### config.mk
export PLATFORM = ihp-sg13g2
export DESIGN_NAME = csa_resolver
export DESIGN_NICKNAME = d
export VERILOG_FILES = /design/src/rtl/csa_resolver.sv
export SDC_FILE = /design/constraint.sdc
export NUM_CORES = 1
export LEC_CHECK = 0
export BUFFER_PORTS_ARGS = -buffer_cell sg13g2_buf_2
export CORE_MARGIN = 20
export CORE_UTILIZATION = 45
export DETAILED_ROUTE_END_ITERATION = 12
export GPL_TIMING_DRIVEN = 1
export PLACE_DENSITY = 0.65
export RECOVER_POWER = 25
export SKIP_LAST_GASP = 1
export SYNTH_ARGS = -nofsm -noshare
export SYNTH_HDL_FRONTEND = slang
export SYNTH_SLANG_ARGS = --single-unit
export TNS_END_PERCENT = 100
### constraint.sdc
create_clock -name clk -period 2.61 [get_ports clk]
set_input_delay 0.261 -clock clk [delete_from_list [all_inputs] [get_ports clk]]
set_output_delay 0.261 -clock clk [all_outputs]
set_load 0.05 [all_outputs]
### src/rtl/csa_resolver.sv
// Multi-cycle, chunked carry-propagate adder that resolves a CSA sum/carry pair into binary.
// Defining CSA_RESOLVER_FLAGS_EN adds the res_zero / res_msb result flags.
module csa_resolver #(
   parameter int WIDTH = 64,
   parameter int CHUNK = 16
) (
   input  logic             clk,
   input  logic             rst,
   input  logic             in_valid,
   output logic             in_ready,
   input  logic [WIDTH-1:0] sum,
   input  logic [WIDTH-1:0] carry,
   input  logic             cin,
   output logic             out_valid,
   input  logic             out_ready,
   output logic [WIDTH-1:0] res,
   output logic             carry_out
`ifdef CSA_RESOLVER_FLAGS_EN
   ,
   output logic                     res_zero,
   output logic [$clog2(WIDTH)-1:0] res_msb
`endif
);

   localparam int NCHUNK = WIDTH / CHUNK;
   localparam int KW     = (NCHUNK > 1) ? $clog2(NCHUNK) : 1;
   localparam int MSBW   = $clog2(WIDTH);

   typedef enum logic [1:0] {
      IDLE,
      BUSY,
      DONE
   } state_t;

   state_t           r_state;
   state_t           w_nextState;
   logic [WIDTH-1:0] r_sum;
   logic [WIDTH-1:0] r_carry;
   logic             r_creg;
   logic [KW-1:0]    r_k;
   logic [WIDTH-1:0] r_res;
   logic             r_cout;
   logic             w_accept;
   logic             w_lastChunk;
   logic [CHUNK:0]   w_chunkAdd;

   assign w_accept    = in_valid && (r_state == IDLE);
   assign w_lastChunk = (r_state == BUSY) && (r_k == KW'(NCHUNK - 1));

   // The captured operands shift down one chunk per BUSY cycle, so the adder always sees bit 0.
   assign w_chunkAdd = {1'b0, r_sum[CHUNK-1:0]} + {1'b0, r_carry[CHUNK-1:0]}
                     + {{CHUNK{1'b0}}, r_creg};

   always_ff @(posedge clk) begin
      if (rst) begin
         r_state <= IDLE;
      end else begin
         r_state <= w_nextState;
      end
   end

   always_comb begin
      w_nextState = r_state;
      case (r_state)
         IDLE:    if (in_valid)    w_nextState = BUSY;
         BUSY:    if (w_lastChunk) w_nextState = DONE;
         DONE:    if (out_ready)   w_nextState = IDLE;
         default:                  w_nextState = IDLE;
      endcase
   end

   always_comb begin
      in_ready  = (r_state == IDLE);
      out_valid = (r_state == DONE);
   end

   // Result chunks are written in place; chunks not yet reached keep their old contents.
   always_ff @(posedge clk) begin
      if (rst) begin
         r_sum   <= '0;
         r_carry <= '0;
         r_creg  <= 1'b0;
         r_k     <= '0;
         r_res   <= '0;
         r_cout  <= 1'b0;
      end else if (w_accept) begin
         r_sum   <= sum;
         r_carry <= carry;
         r_creg  <= cin;
         r_k     <= '0;
      end else if (r_state == BUSY) begin
         r_sum   <= r_sum >> CHUNK;
         r_carry <= r_carry >> CHUNK;
         r_creg  <= w_chunkAdd[CHUNK];
         r_k     <= r_k + 1'b1;
         for (int i = 0; i < NCHUNK; i++) begin
            if (r_k == KW'(i)) begin
               r_res[i*CHUNK +: CHUNK] <= w_chunkAdd[CHUNK-1:0];
            end
         end
         if (w_lastChunk) begin
            r_cout <= w_chunkAdd[CHUNK];
         end
      end
   end

   assign res       = r_res;
   assign carry_out = r_cout;

`ifdef CSA_RESOLVER_FLAGS_EN
   logic            r_zero;
   logic [MSBW-1:0] r_msb;
   logic [MSBW-1:0] w_chunkMsb;
   logic [MSBW-1:0] w_msbCand;
   logic            w_chunkNonZero;

   always_comb begin
      w_chunkMsb = '0;
      for (int i = 0; i < CHUNK; i++) begin
         if (w_chunkAdd[i]) begin
            w_chunkMsb = MSBW'(i);
         end
      end
   end

   assign w_chunkNonZero = (w_chunkAdd[CHUNK-1:0] != '0);
   assign w_msbCand      = MSBW'(int'(r_k) * CHUNK + int'(w_chunkMsb));

   // Chunks arrive low to high, so the last non-zero chunk seen owns the most significant bit.
   always_ff @(posedge clk) begin
      if (rst) begin
         r_zero <= 1'b1;
         r_msb  <= '0;
      end else if (w_accept) begin
         r_zero <= 1'b1;
         r_msb  <= '0;
      end else if ((r_state == BUSY) && w_chunkNonZero) begin
         r_zero <= 1'b0;
         r_msb  <= w_msbCand;
      end
   end

   assign res_zero = r_zero;
   assign res_msb  = r_msb;
`else
   logic [MSBW-1:0] w_unusedMsbw;
   assign w_unusedMsbw = '0;
`endif

endmodule

==> results of run 1 <==
[logic make-up after synthesis]
family                    Yosys count  synth area share
DFF                               198             0.566
other                               1          0.000423
and+or+nand+nor                   373             0.170
buffers and inverters             104            0.0493
xor gates and xnor gates           31            0.0263
AOI/OAI and AO/OA                 321             0.184
muxes                               4           0.00423
[per-layer routing]
metal / up-vias / part of all wire / track usage
Metal1: 4440 / - / -
Metal2: 3721 / 0.52 / 0.220
Metal3: 110 / 0.46 / 0.154
Metal4: 0 / 0.018 / 0.000555
Metal5: - / 0 / 0
[report_power, final]
part           internal (mW)  total (mW)  switching (mW)
Sequential              4.30        4.37          0.0742
Clock                   1.83        2.75           0.927
Combinational          0.198       0.583           0.385
[cell type report]
type / count / area [um^2] / share of cell area
Sequential cell: 198 / 9700 / 0.446
Multi-Input combinational cell: 729 / 6590 / 0.303
Timing Repair Buffer: 305 / 2460 / 0.113
Clock buffer: 49 / 1500 / 0.0691
Tie cell: 198 / 1440 / 0.0661
Clock inverter: 6 / 32.7 / 0.00150
Inverter: 6 / 32.7 / 0.00150
[worst paths after layout]
path	cells after the start	slack (ns)	to
min reg2reg	2	0.30	r_sum[30]
max	8	0.85	r_carry[12]
min	2	0.05	r_k[1]
max reg2reg	8	0.85	r_carry[12]
[registers in the layout, summed over array words and instances, names as in the netlist]
register and flops:
carry_out 1, r_carry 64, r_creg 1, r_k 2
r_state 2, r_sum 64, res 64
[cells in the final DEF, fill, tap and decap left out, types with 2 or more instances in the layout]
cell and instances:
a21o_1 11, mux2_1 4, o21ai_1 18, a21oi_1 187, or2_1 6, buf_2 135
inv_1 12, or3_1 3, a22oi_1 102, buf_16 16, tiehi 198, nand3_1 44
nand2b_1 3, and3_1 3, nor2_1 74, nor3_1 17, xor2_1 9, buf_8 33
buf_1 170, nor2b_1 8, nor4_1 2, nand2_1 207, and2_1 3, xnor2_1 22
dfrbpq_1 198, a221oi_1 2
[through the flow]
step	total power [mW]	util	area (um^2)	hold WS, ns
2_1_floorplan	4.76	-	18600	0.279
3_3_place_gp	4.98	0.552	20300	0.286
3_5_place_dp	4.99	0.552	20300	0.291
4_1_cts	7.75	0.594	21900	0.0204
5_1_grt	7.94	0.591	21800	0.0256
6_report	7.71	0.591	21800	0.0512
[worst register-to-register path: cells and delay by family (launching register included)]
| family | cells | stage delay [ns] |
|---|---|---|
| compound gates | 2 | 0.21 |
| buf+inv | 5 | 0.91 |
| flops | 1 | 0.21 |
| simple gates | 1 | 0.32 |
==> summary.md, run 1 <==
| Metric | Value |
|---|---|
| WL Metal4 | 701 um |
| Critical path startpoint | r_state[0] |
| CP dominant cell by count | buf_1 |
| Via count | 8271 |
| Pins over their slew limit | 0 |
| I/O pins | 200 |
| Core box area | 0.0368 mm^2 |
| Hold Startpoint | in_valid |
| Failing checks | max-fanout violations |
| NumNets Final | 1620 |
| CTS tree | done |
| Worst-path maximum fanout | 8 |
| Biggest area consumer among synthesized cells | dfrbpq_1 |
| Die Wd | 235 um |
| Hold_buf cts | 0 |
| Hold Violations, Final | 0 |
| Max-fanout violation count | 1 |
| Layout fillers | 2035 |
| CTS Root Cell | buf_8 |
| Largest net degree at the start of global routing | 17 |
| Post-synthesis register bit count | 198 |
| Warnings from Yosys | 1 |
| Worst Path Required | 2.85 ns |
| Setup Skew | 0.00755 ns |
| Iter 0 DRT Violations | 356 |
| First-pass GRT wire length | 58600 um |
| Buffers & Inverters on Critical Path | 5 |
| DP Wirelength | 31000 um |
| Ranking of synthesized cells by area | dfrbpq_1 57%, a21oi_1 9.9%, nand2_1 8.8% |
| Post-CTS Resized | 0 |
| Pwr dens | 354 mW/mm^2 |
| Worst slew margin | 0.814 |
| FP Rows | 50 |
| Worst Setup Path Type | reg -> reg |
| Post-synth top area share | 0.566 |
| Synth unique cells | 29 |
| Syn_area_per_cell | 16.6 um^2 |
| DRC Markers | 0 |
| Area Overhead vs Synth | 26.9% |
| Worst Tran Pin Value | 0.466 ns |
| Antenna Nets Post-Route | 0 |
| Well Taps | 0 |
| Seq/Total Area, Yosys | 0.566 |
| Max Cap Viol | 0 |
| Die Area | 0.0553 mm^2 |
| WL Metal2 | 20000 um |
| Vias per cell | 5.55 |
| CP peak stage delay | 0.32 ns |
| Detailed-route wire length | 38500 um |
| Initial Utilization | 0.465 |
| Critical Path Slowest Stage Cell | nor2b_1 |
| Origin of the critical flop-to-flop path | r_state[0] |
| Min-delay worst type | in -> reg |
| Initial antenna violation count | 0 |
| Pre-CTS setup slack | 0.904 ns |
| Final WS setup | 0.846 ns |
| Number of global-route vias before repair | 8728 |
| CP delay by family, top | buffers and inverters |
| Status | finished, violations left |
| WL/cell | 25.8 um |
| Fmax | 567 MHz |
| CP Data Arrival Time | 2.01 ns |
| ANT cells | 0 |
| CTS Buf Count | 49 |
| Postcts setup bufs | 0 |
| Cell breakdown of the critical path | nor2b_1, buf_1, buf_1, buf_1, buf_1, buf_1, a22oi_1, a21oi_1 |
| CP Launch Type | flip-flop |
| DR pass1 iterations | 5 |
| Most numerous cell in the Yosys netlist | nand2_1 |
| Port bufs | 199 |
| GRT Total Usage | 0.0919 |
| Non-Filler Instances | 1491 |
| Die height | 235 um |
| Leak | 1040 nW |
| Clock Path Buffers | 3 |
| Cell count after synthesis | 1032 |
| Sink Count | 198 |
| Final setup TNS | 0 ns |
| Placed cells | 1436 |
| RSZ-0062 raised after global routing | no |
| Mapped Area | 0.0171 mm^2 |
| Synth cell count leaders | 207 x nand2_1, 198 x dfrbpq_1, 187 x a21oi_1 |
| Routed length on Metal3 | 17800 um |
| CP endpoint kind | flip-flop |
| GPL Wtd Cong | 0.561 |
| Final worst path period share | 0.676 |
| Final setup viols | 0 |
| GRT Residual Overflow | 0 |
| Primary FF master, synth | dfrbpq_1 |
| Clock slew at reported path FFs | 0.03 ns |
| H-tree depth | 5 |
| Worst IR Drop VDD | 0.00469 V |
| Clock Latency Late Sink | 0.37 ns |
| Share of cells above drive strength 1 | 0.125 |
| Tmin final | 1.76 ns |
(Power assumes the default switching activity.)
==> run 2: changes to the inputs <==
Settings changed: PLACE_DENSITY 0.65 to 0.68.
Clock period 2.61 ns to 1.6 ns, I/O delays scaled along.
==> run 2 against run 1 <==
Effect of this change:
- wire length rose by 5.5%
- via count rose by 5.4%
- hold slack got worse by 0.043 ns
- cell count rose by 7.2%
- flip-flop and latch count did not move
- the flow still finishes with violations (max-fanout violations)
- register-to-register slack got worse by 0.80 ns
- sequential share of layout area fell by 2.8 points
- clock skew fell by 0.0023 ns
==> summary.md, run 2 (synthesis results as in run 1) <==
| Metric | Value |
|---|---|
| WL/cell | 25.4 um (was 25.8 um) |
| Clock Latency Late Sink | 0.37 ns (about the same) |
| Worst Tran Pin Value | 0.429 ns (was 0.466 ns) |
| CP Launch Type | flip-flop (unchanged) |
| Clock Path Buffers | 3 (unchanged) |
| Worst slew margin | 0.829 (was 0.814) |
| CP Data Arrival Time | 1.81 ns (was 2.01 ns) |
| GRT Total Usage | 0.0969 (was 0.0919) |
| Worst-path maximum fanout | 6 (was 8) |
| Non-Filler Instances | 1598 (was 1491) |
| Clock slew at reported path FFs | 0.03 ns (about the same) |
| Final setup viols | 0 (unchanged) |
| Tmin final | 1.55 ns (was 1.76 ns) |
| Initial antenna violation count | 0 (unchanged) |
| Hold Violations, Final | 0 (unchanged) |
| ANT cells | 0 (unchanged) |
| Leak | 982 nW (was 1040 nW) |
| Worst Setup Path Type | reg -> reg (unchanged) |
| Pwr dens | 547 mW/mm^2 (was 354 mW/mm^2) |
| Worst IR Drop VDD | 0.0132 V (was 0.00469 V) |
| Largest net degree at the start of global routing | 17 (unchanged) |
| Detailed-route wire length | 40600 um (was 38500 um) |
| Worst Path Required | 1.86 ns (was 2.85 ns) |
| First-pass GRT wire length | 61900 um (was 58600 um) |
| Commonest non-fill, non-tap cell in the layout | nand2_1 (unchanged) |
| Pins over their slew limit | 0 (unchanged) |
| Number of global-route vias before repair | 9182 (was 8728) |
| H-tree depth | 5 (unchanged) |
| Antenna Nets Post-Route | 0 (unchanged) |
| Hold Startpoint | sum[32] (was in_valid) |
| CTS Root Cell | buf_8 (unchanged) |
| NumNets Final | 1727 (was 1620) |
| Max-fanout violation count | 1 (unchanged) |
| DRC Markers | 0 (unchanged) |
| Reg2reg end | res[46] (was r_carry[12]) |
| Initial Utilization | 0.465 (unchanged) |
| Min-delay worst type | in -> reg (unchanged) |
| Most frequent cells in the layout | 206 x nand2_1, 198 x tiehi, 191 x buf_1 (was 207 x nand2_1, 198 x dfrbpq_1, 198 x tiehi) |
| CP endpoint kind | flip-flop (unchanged) |
| Die Wd | 235 um (unchanged) |
| Worst Hold Depth | 3 (was 2) |
| Max Cap Viol | 0 (unchanged) |
| RSZ-0062 raised after global routing | yes (was no) |
| Hold endpoint | r_sum[32] (was r_k[1]) |
| Setup Skew | 0.00523 ns (was 0.00755 ns) |
| Final WS setup | 0.0483 ns (was 0.846 ns) |
| Port bufs | 199 (unchanged) |
| DR pass1 iterations | 5 (unchanged) |
| Via count | 8720 (was 8271) |
| GRT Residual Overflow | 0 (unchanged) |
| Status | finished, violations left (unchanged) |
| Placed cells | 1469 (was 1436) |
| CTS Buf Count | 49 (unchanged) |
| CTS tree | done (unchanged) |
| FF-to-FF path depth | 9 (was 8) |
| Pwr Total | 12.7 mW (was 7.71 mW) |
| Die Area | 0.0553 mm^2 (unchanged) |
| Pre-CTS setup slack | -0.0459 ns (was 0.904 ns) |
| Fmax | 644 MHz (was 567 MHz) |
| Share of cells above drive strength 1 | 0.145 (was 0.125) |
| Layout fillers | 1932 (was 2035) |
| I/O pins | 200 (unchanged) |
| DP Wirelength | 31800 um (was 31000 um) |
| FF-to-FF setup slack | 0.05 ns (was 0.85 ns) |
| Final worst path period share | 0.970 (was 0.676) |
| Origin of the critical flop-to-flop path | r_sum[9] (was r_state[0]) |
| Failing checks | max-fanout violations (unchanged) |
| Die height | 235 um (unchanged) |
| Final setup TNS | 0 ns (unchanged) |
| FP Rows | 50 (unchanged) |
| GPL Wtd Cong | 0.572 (was 0.561) |
| Vias per cell | 5.46 (was 5.55) |
| Iter 0 DRT Violations | 458 (was 356) |
| Sink Count | 198 (unchanged) |
| Area Overhead vs Synth | 35.7% (was 26.9%) |
| Well Taps | 0 (unchanged) |
| Core box area | 0.0368 mm^2 (unchanged) |
-- run 2: worst max path at each step --
stage                           from           to  slack (ns)  depth (start not counted)
after floorplan           r_state[1]  r_carry[29]        0.11                          9
after global placement    r_carry[7]      res[47]        0.07                          9
after detailed placement  r_carry[7]      res[15]       -0.05                          9
after CTS                 r_carry[7]      res[15]      0.0009                         10
after global routing        r_sum[4]      res[31]       -0.03                         11
final                       r_sum[9]      res[46]        0.05                          9
-- run 2: per-layer routing --
metal,wire (um),track usage,vias to the layer above
Metal5,0,0,-
Metal1,-,-,4661
Metal4,1200,0.00270,2
Metal2,21300,0.240,3893
Metal3,18100,0.154,164
-- run 2: power breakdown --
part,internal [mW],switching (mW)
logic,0.447,0.670
registers,7.02,0.110
clock network,2.98,1.51
-- run 2: repair_timing --
item	in CTS	in global routing
gates resized for setup	2	20
hold endpoints to repair	61	1
pin swaps	5	15
setup endpoints to repair	9	61
hold buffers	61	1
setup buffers	3	9
-- run 2: per-stage QoR --
| stage | util | cell area, um^2 | hold WS [ns] |
|---|---|---|---|
| 5_1_grt | 0.632 | 23300 | 0.00113 |
| 3_3_place_gp | 0.560 | 20600 | 0.286 |
| 6_report | 0.632 | 23300 | 0.00816 |
| 4_1_cts | 0.630 | 23200 | 0.000315 |
| 3_5_place_dp | 0.561 | 20600 | 0.289 |
| 2_1_floorplan | - | 18600 | 0.247 |
-- run 2: final cells by class --
| class | instances | area, um^2 | area share |
|---|---|---|---|
| Sequential cell | 198 | 9720 | 0.418 |
| Multi-Input combinational cell | 729 | 6660 | 0.286 |
| Timing Repair Buffer | 412 | 3880 | 0.167 |
| Clock buffer | 49 | 1500 | 0.0646 |
| Tie cell | 198 | 1440 | 0.0618 |
| Clock inverter | 6 | 32.7 | 0.00140 |
| Inverter | 6 | 32.7 | 0.00140 |
-- run 2: critical path, cell delays in order (launching register included) --
cell      delay, ns
dfrbpq_2       0.21
xnor2_1        0.17
nor2_1         0.10
or3_1          0.21
nand3_1        0.09
a21oi_2        0.08
or4_1          0.22
and3_1         0.10
nor3_2         0.12
mux2_1         0.14
==> run 3: changes to the inputs <==
Settings changed: CORE_UTILIZATION 45 to 46, PLACE_DENSITY 0.68 to 0.69, RECOVER_POWER 25 to unset.
==> run 3 against run 2 <==
Effect of this change:
- global-route usage decreased by 0.16 points
- the run still ends with max-fanout violations unresolved
- count of clock-buffer cells in the layout unchanged
- cell count decreased by 0.38%
- non-clock buffer count decreased by 6
- utilization increased by 0.87 points
- die area decreased by 1.8%
- flip-flop and latch count unchanged
- clock power about the same
- design area increased by 0.12%
- maximum frequency decreased by 2.2%
- via count increased by 0.17%
- sequential share of layout area decreased by 0.052 points
==> summary.md, run 3 (synthesis results as in run 1) <==
| Metric | Value |
|---|---|
| Status | finished, violations left (unchanged) |
| Failing checks | max-fanout violations (unchanged) |
| Iter 0 DRT Violations | 456 (was 458) |
| Sink Count | 198 (unchanged) |
| Footprint of the multi-input gates | 0.00662 mm^2 (was 0.00666 mm^2) |
| DRC Markers | 0 (unchanged) |
| Layout fillers | 1821 (was 1932) |
| Final setup TNS | 0 ns (unchanged) |
| Buffers & Inverters on Critical Path | 0 (unchanged) |
| Min-delay worst type | in -> reg (unchanged) |
| Most frequent cells in the layout | 213 x buf_2, 206 x nand2_1, 198 x tiehi (was 206 x nand2_1, 198 x tiehi, 191 x buf_1) |
| Worst IR Drop VDD | 0.00885 V (was 0.0132 V) |
| CP Launch Type | flip-flop (unchanged) |
| Clock Latency Late Sink | 0.37 ns (about the same) |
| Pins over their slew limit | 0 (unchanged) |
| Non-Filler Instances | 1592 (was 1598) |
| Vias per cell | 5.49 (was 5.46) |
| Tmin final | 1.59 ns (was 1.55 ns) |
| Initial antenna violation count | 0 (unchanged) |
| Worst slew margin | 0.846 (was 0.829) |
| Placed cells | 1469 (unchanged) |
| Number of global-route vias before repair | 9042 (was 9182) |
| Core box area | 0.0364 mm^2 (was 0.0368 mm^2) |
| GRT Residual Overflow | 0 (unchanged) |
| Detailed-route wire length | 40200 um (was 40600 um) |
| Worst Path Required | 1.84 ns (was 1.86 ns) |
| ANT cells | 0 (unchanged) |
| WL Metal4 | 1100 um (was 1200 um) |
| Area Overhead vs Synth | 35.9% (was 35.7%) |
| WL Metal2 | 21000 um (was 21300 um) |
| Post-Layout Inst Area | 0.0233 mm^2 (about the same) |
| Final design utilization | 0.640 (was 0.632) |
| Max-fanout violation count | 1 (unchanged) |
| Worst Setup Path Type | reg -> reg (unchanged) |
| First-pass GRT wire length | 60400 um (was 61900 um) |
| FP Rows | 50 (unchanged) |
| CP Data Arrival Time | 1.83 ns (was 1.81 ns) |
| Via count | 8735 (was 8720) |
| Final setup viols | 0 (unchanged) |
| Register Area | 0.00972 mm^2 (unchanged) |
| Antenna Nets Post-Route | 0 (unchanged) |
| I/O pins | 200 (unchanged) |
| Cell breakdown of the critical path | a22oi_1, nor4_1, or3_1, a22oi_1, a21oi_2, or3_1, a21o_1, nand4_1, a21oi_1 (was xnor2_1, nor2_1, or3_1, nand3_1, a21oi_2, or4_1, and3_1, nor3_2, mux2_1) |
| Clock Path Buffers | 3 (unchanged) |
| Pre-CTS setup slack | 0.0441 ns (was -0.0459 ns) |
| CTS Buf Count | 49 (unchanged) |
| CTS Root Cell | buf_8 (unchanged) |
| Pwr Total | 12.7 mW (about the same) |
| Leak | 965 nW (was 982 nW) |
| Largest net degree at the start of global routing | 17 (unchanged) |
| DP Wirelength | 31500 um (was 31800 um) |
| Worst Tran Pin Value | 0.385 ns (was 0.429 ns) |
| FF-to-FF setup slack | 0.01 ns (was 0.05 ns) |
| Setup Skew | 0.00875 ns (was 0.00523 ns) |
| H-tree depth | 5 (unchanged) |
| NumNets Final | 1721 (was 1727) |
| Share of cells above drive strength 1 | 0.179 (was 0.145) |
| Commonest non-fill, non-tap cell in the layout | buf_2 (was nand2_1) |
| Die Area | 0.0543 mm^2 (was 0.0553 mm^2) |
| Port bufs | 199 (unchanged) |
| Hold Violations, Final | 0 (unchanged) |
| Clock slew at reported path FFs | 0.03 ns (about the same) |
| Well Taps | 0 (unchanged) |
| CP peak stage delay | 0.24 ns (was 0.22 ns) |
| Initial Utilization | 0.471 (was 0.465) |
| Post-DP Area | 0.0206 mm^2 (about the same) |
| Worst hold margin | 0.0148 ns (was 0.00816 ns) |
| DR pass1 iterations | 5 (unchanged) |
| Worst-path maximum fanout | 6 (unchanged) |
| Fmax | 630 MHz (was 644 MHz) |
| Die Wd | 233 um (was 235 um) |
| Pwr dens | 546 mW/mm^2 (was 547 mW/mm^2) |
| Routed length on Metal3 | 18000 um (was 18100 um) |
| CTS tree | done (unchanged) |
| GPL Wtd Cong | 0.574 (was 0.572) |
| CP delay by family, top | simple AND/OR/NAND/NOR gates (unchanged) |
| Max Cap Viol | 0 (unchanged) |
| Final worst path period share | 0.991 (was 0.970) |
| GRT Total Usage | 0.0953 (was 0.0969) |
| Final WS setup | 0.0139 ns (was 0.0483 ns) |
| CP endpoint kind | flip-flop (unchanged) |
| Critical Path Slowest Stage Cell | dfrbpq_1 (was or4_1) |
| Die height | 233 um (was 235 um) |
| RSZ-0062 raised after global routing | yes (unchanged) |
| WL/cell | 25.2 um (was 25.4 um) |
-- run 3: worst min-delay path, delay by kind of cell --
kind,cells,cell delay (ns)
AOI/OAI and AO/OA,2,0.12
buffers and inverters,1,0.06
-- run 3: final timing paths --
| kind | start | to | cells after the start |
|---|---|---|---|
| max | r_carry[7] | res[47] | 9 |
| min | carry[20] | r_carry[20] | 3 |
| max reg2reg | r_carry[7] | res[47] | 9 |
| min reg2reg | res[57] | res[57] | 2 |
-- run 3: power breakdown --
part           switching [mW]  internal [mW]
registers               0.117           7.02
clock network            1.51           2.98
logic                   0.656          0.451
total                    2.28           10.4
-- run 3: per-layer routing --
layer / share of wire / up-vias / GRT usage
Metal1: - / 4655 / -
Metal4: 0.027 / 0 / 0.00112
Metal3: 0.45 / 180 / 0.154
Metal5: 0 / - / 0
Metal2: 0.52 / 3900 / 0.235
-- run 3: final cells by class --
class | instances | share of cell area
flip-flops and latches | 198 | 0.417
multi-input cells | 729 | 0.284
repair buffers | 406 | 0.170
clock buffers | 49 | 0.0646
tie cells | 198 | 0.0617
clock inverters | 6 | 0.00140
inverters | 6 | 0.00140
-- run 3: what timing repair did --
| action | in CTS | in global routing |
|---|---|---|
| hold buffers | 61 | 1 |
| endpoints found under the hold margin | 61 | 1 |
| setup buffers | 0 | 6 |
| gates resized for setup | 0 | 16 |
| setup endpoints to repair | 0 | 34 |
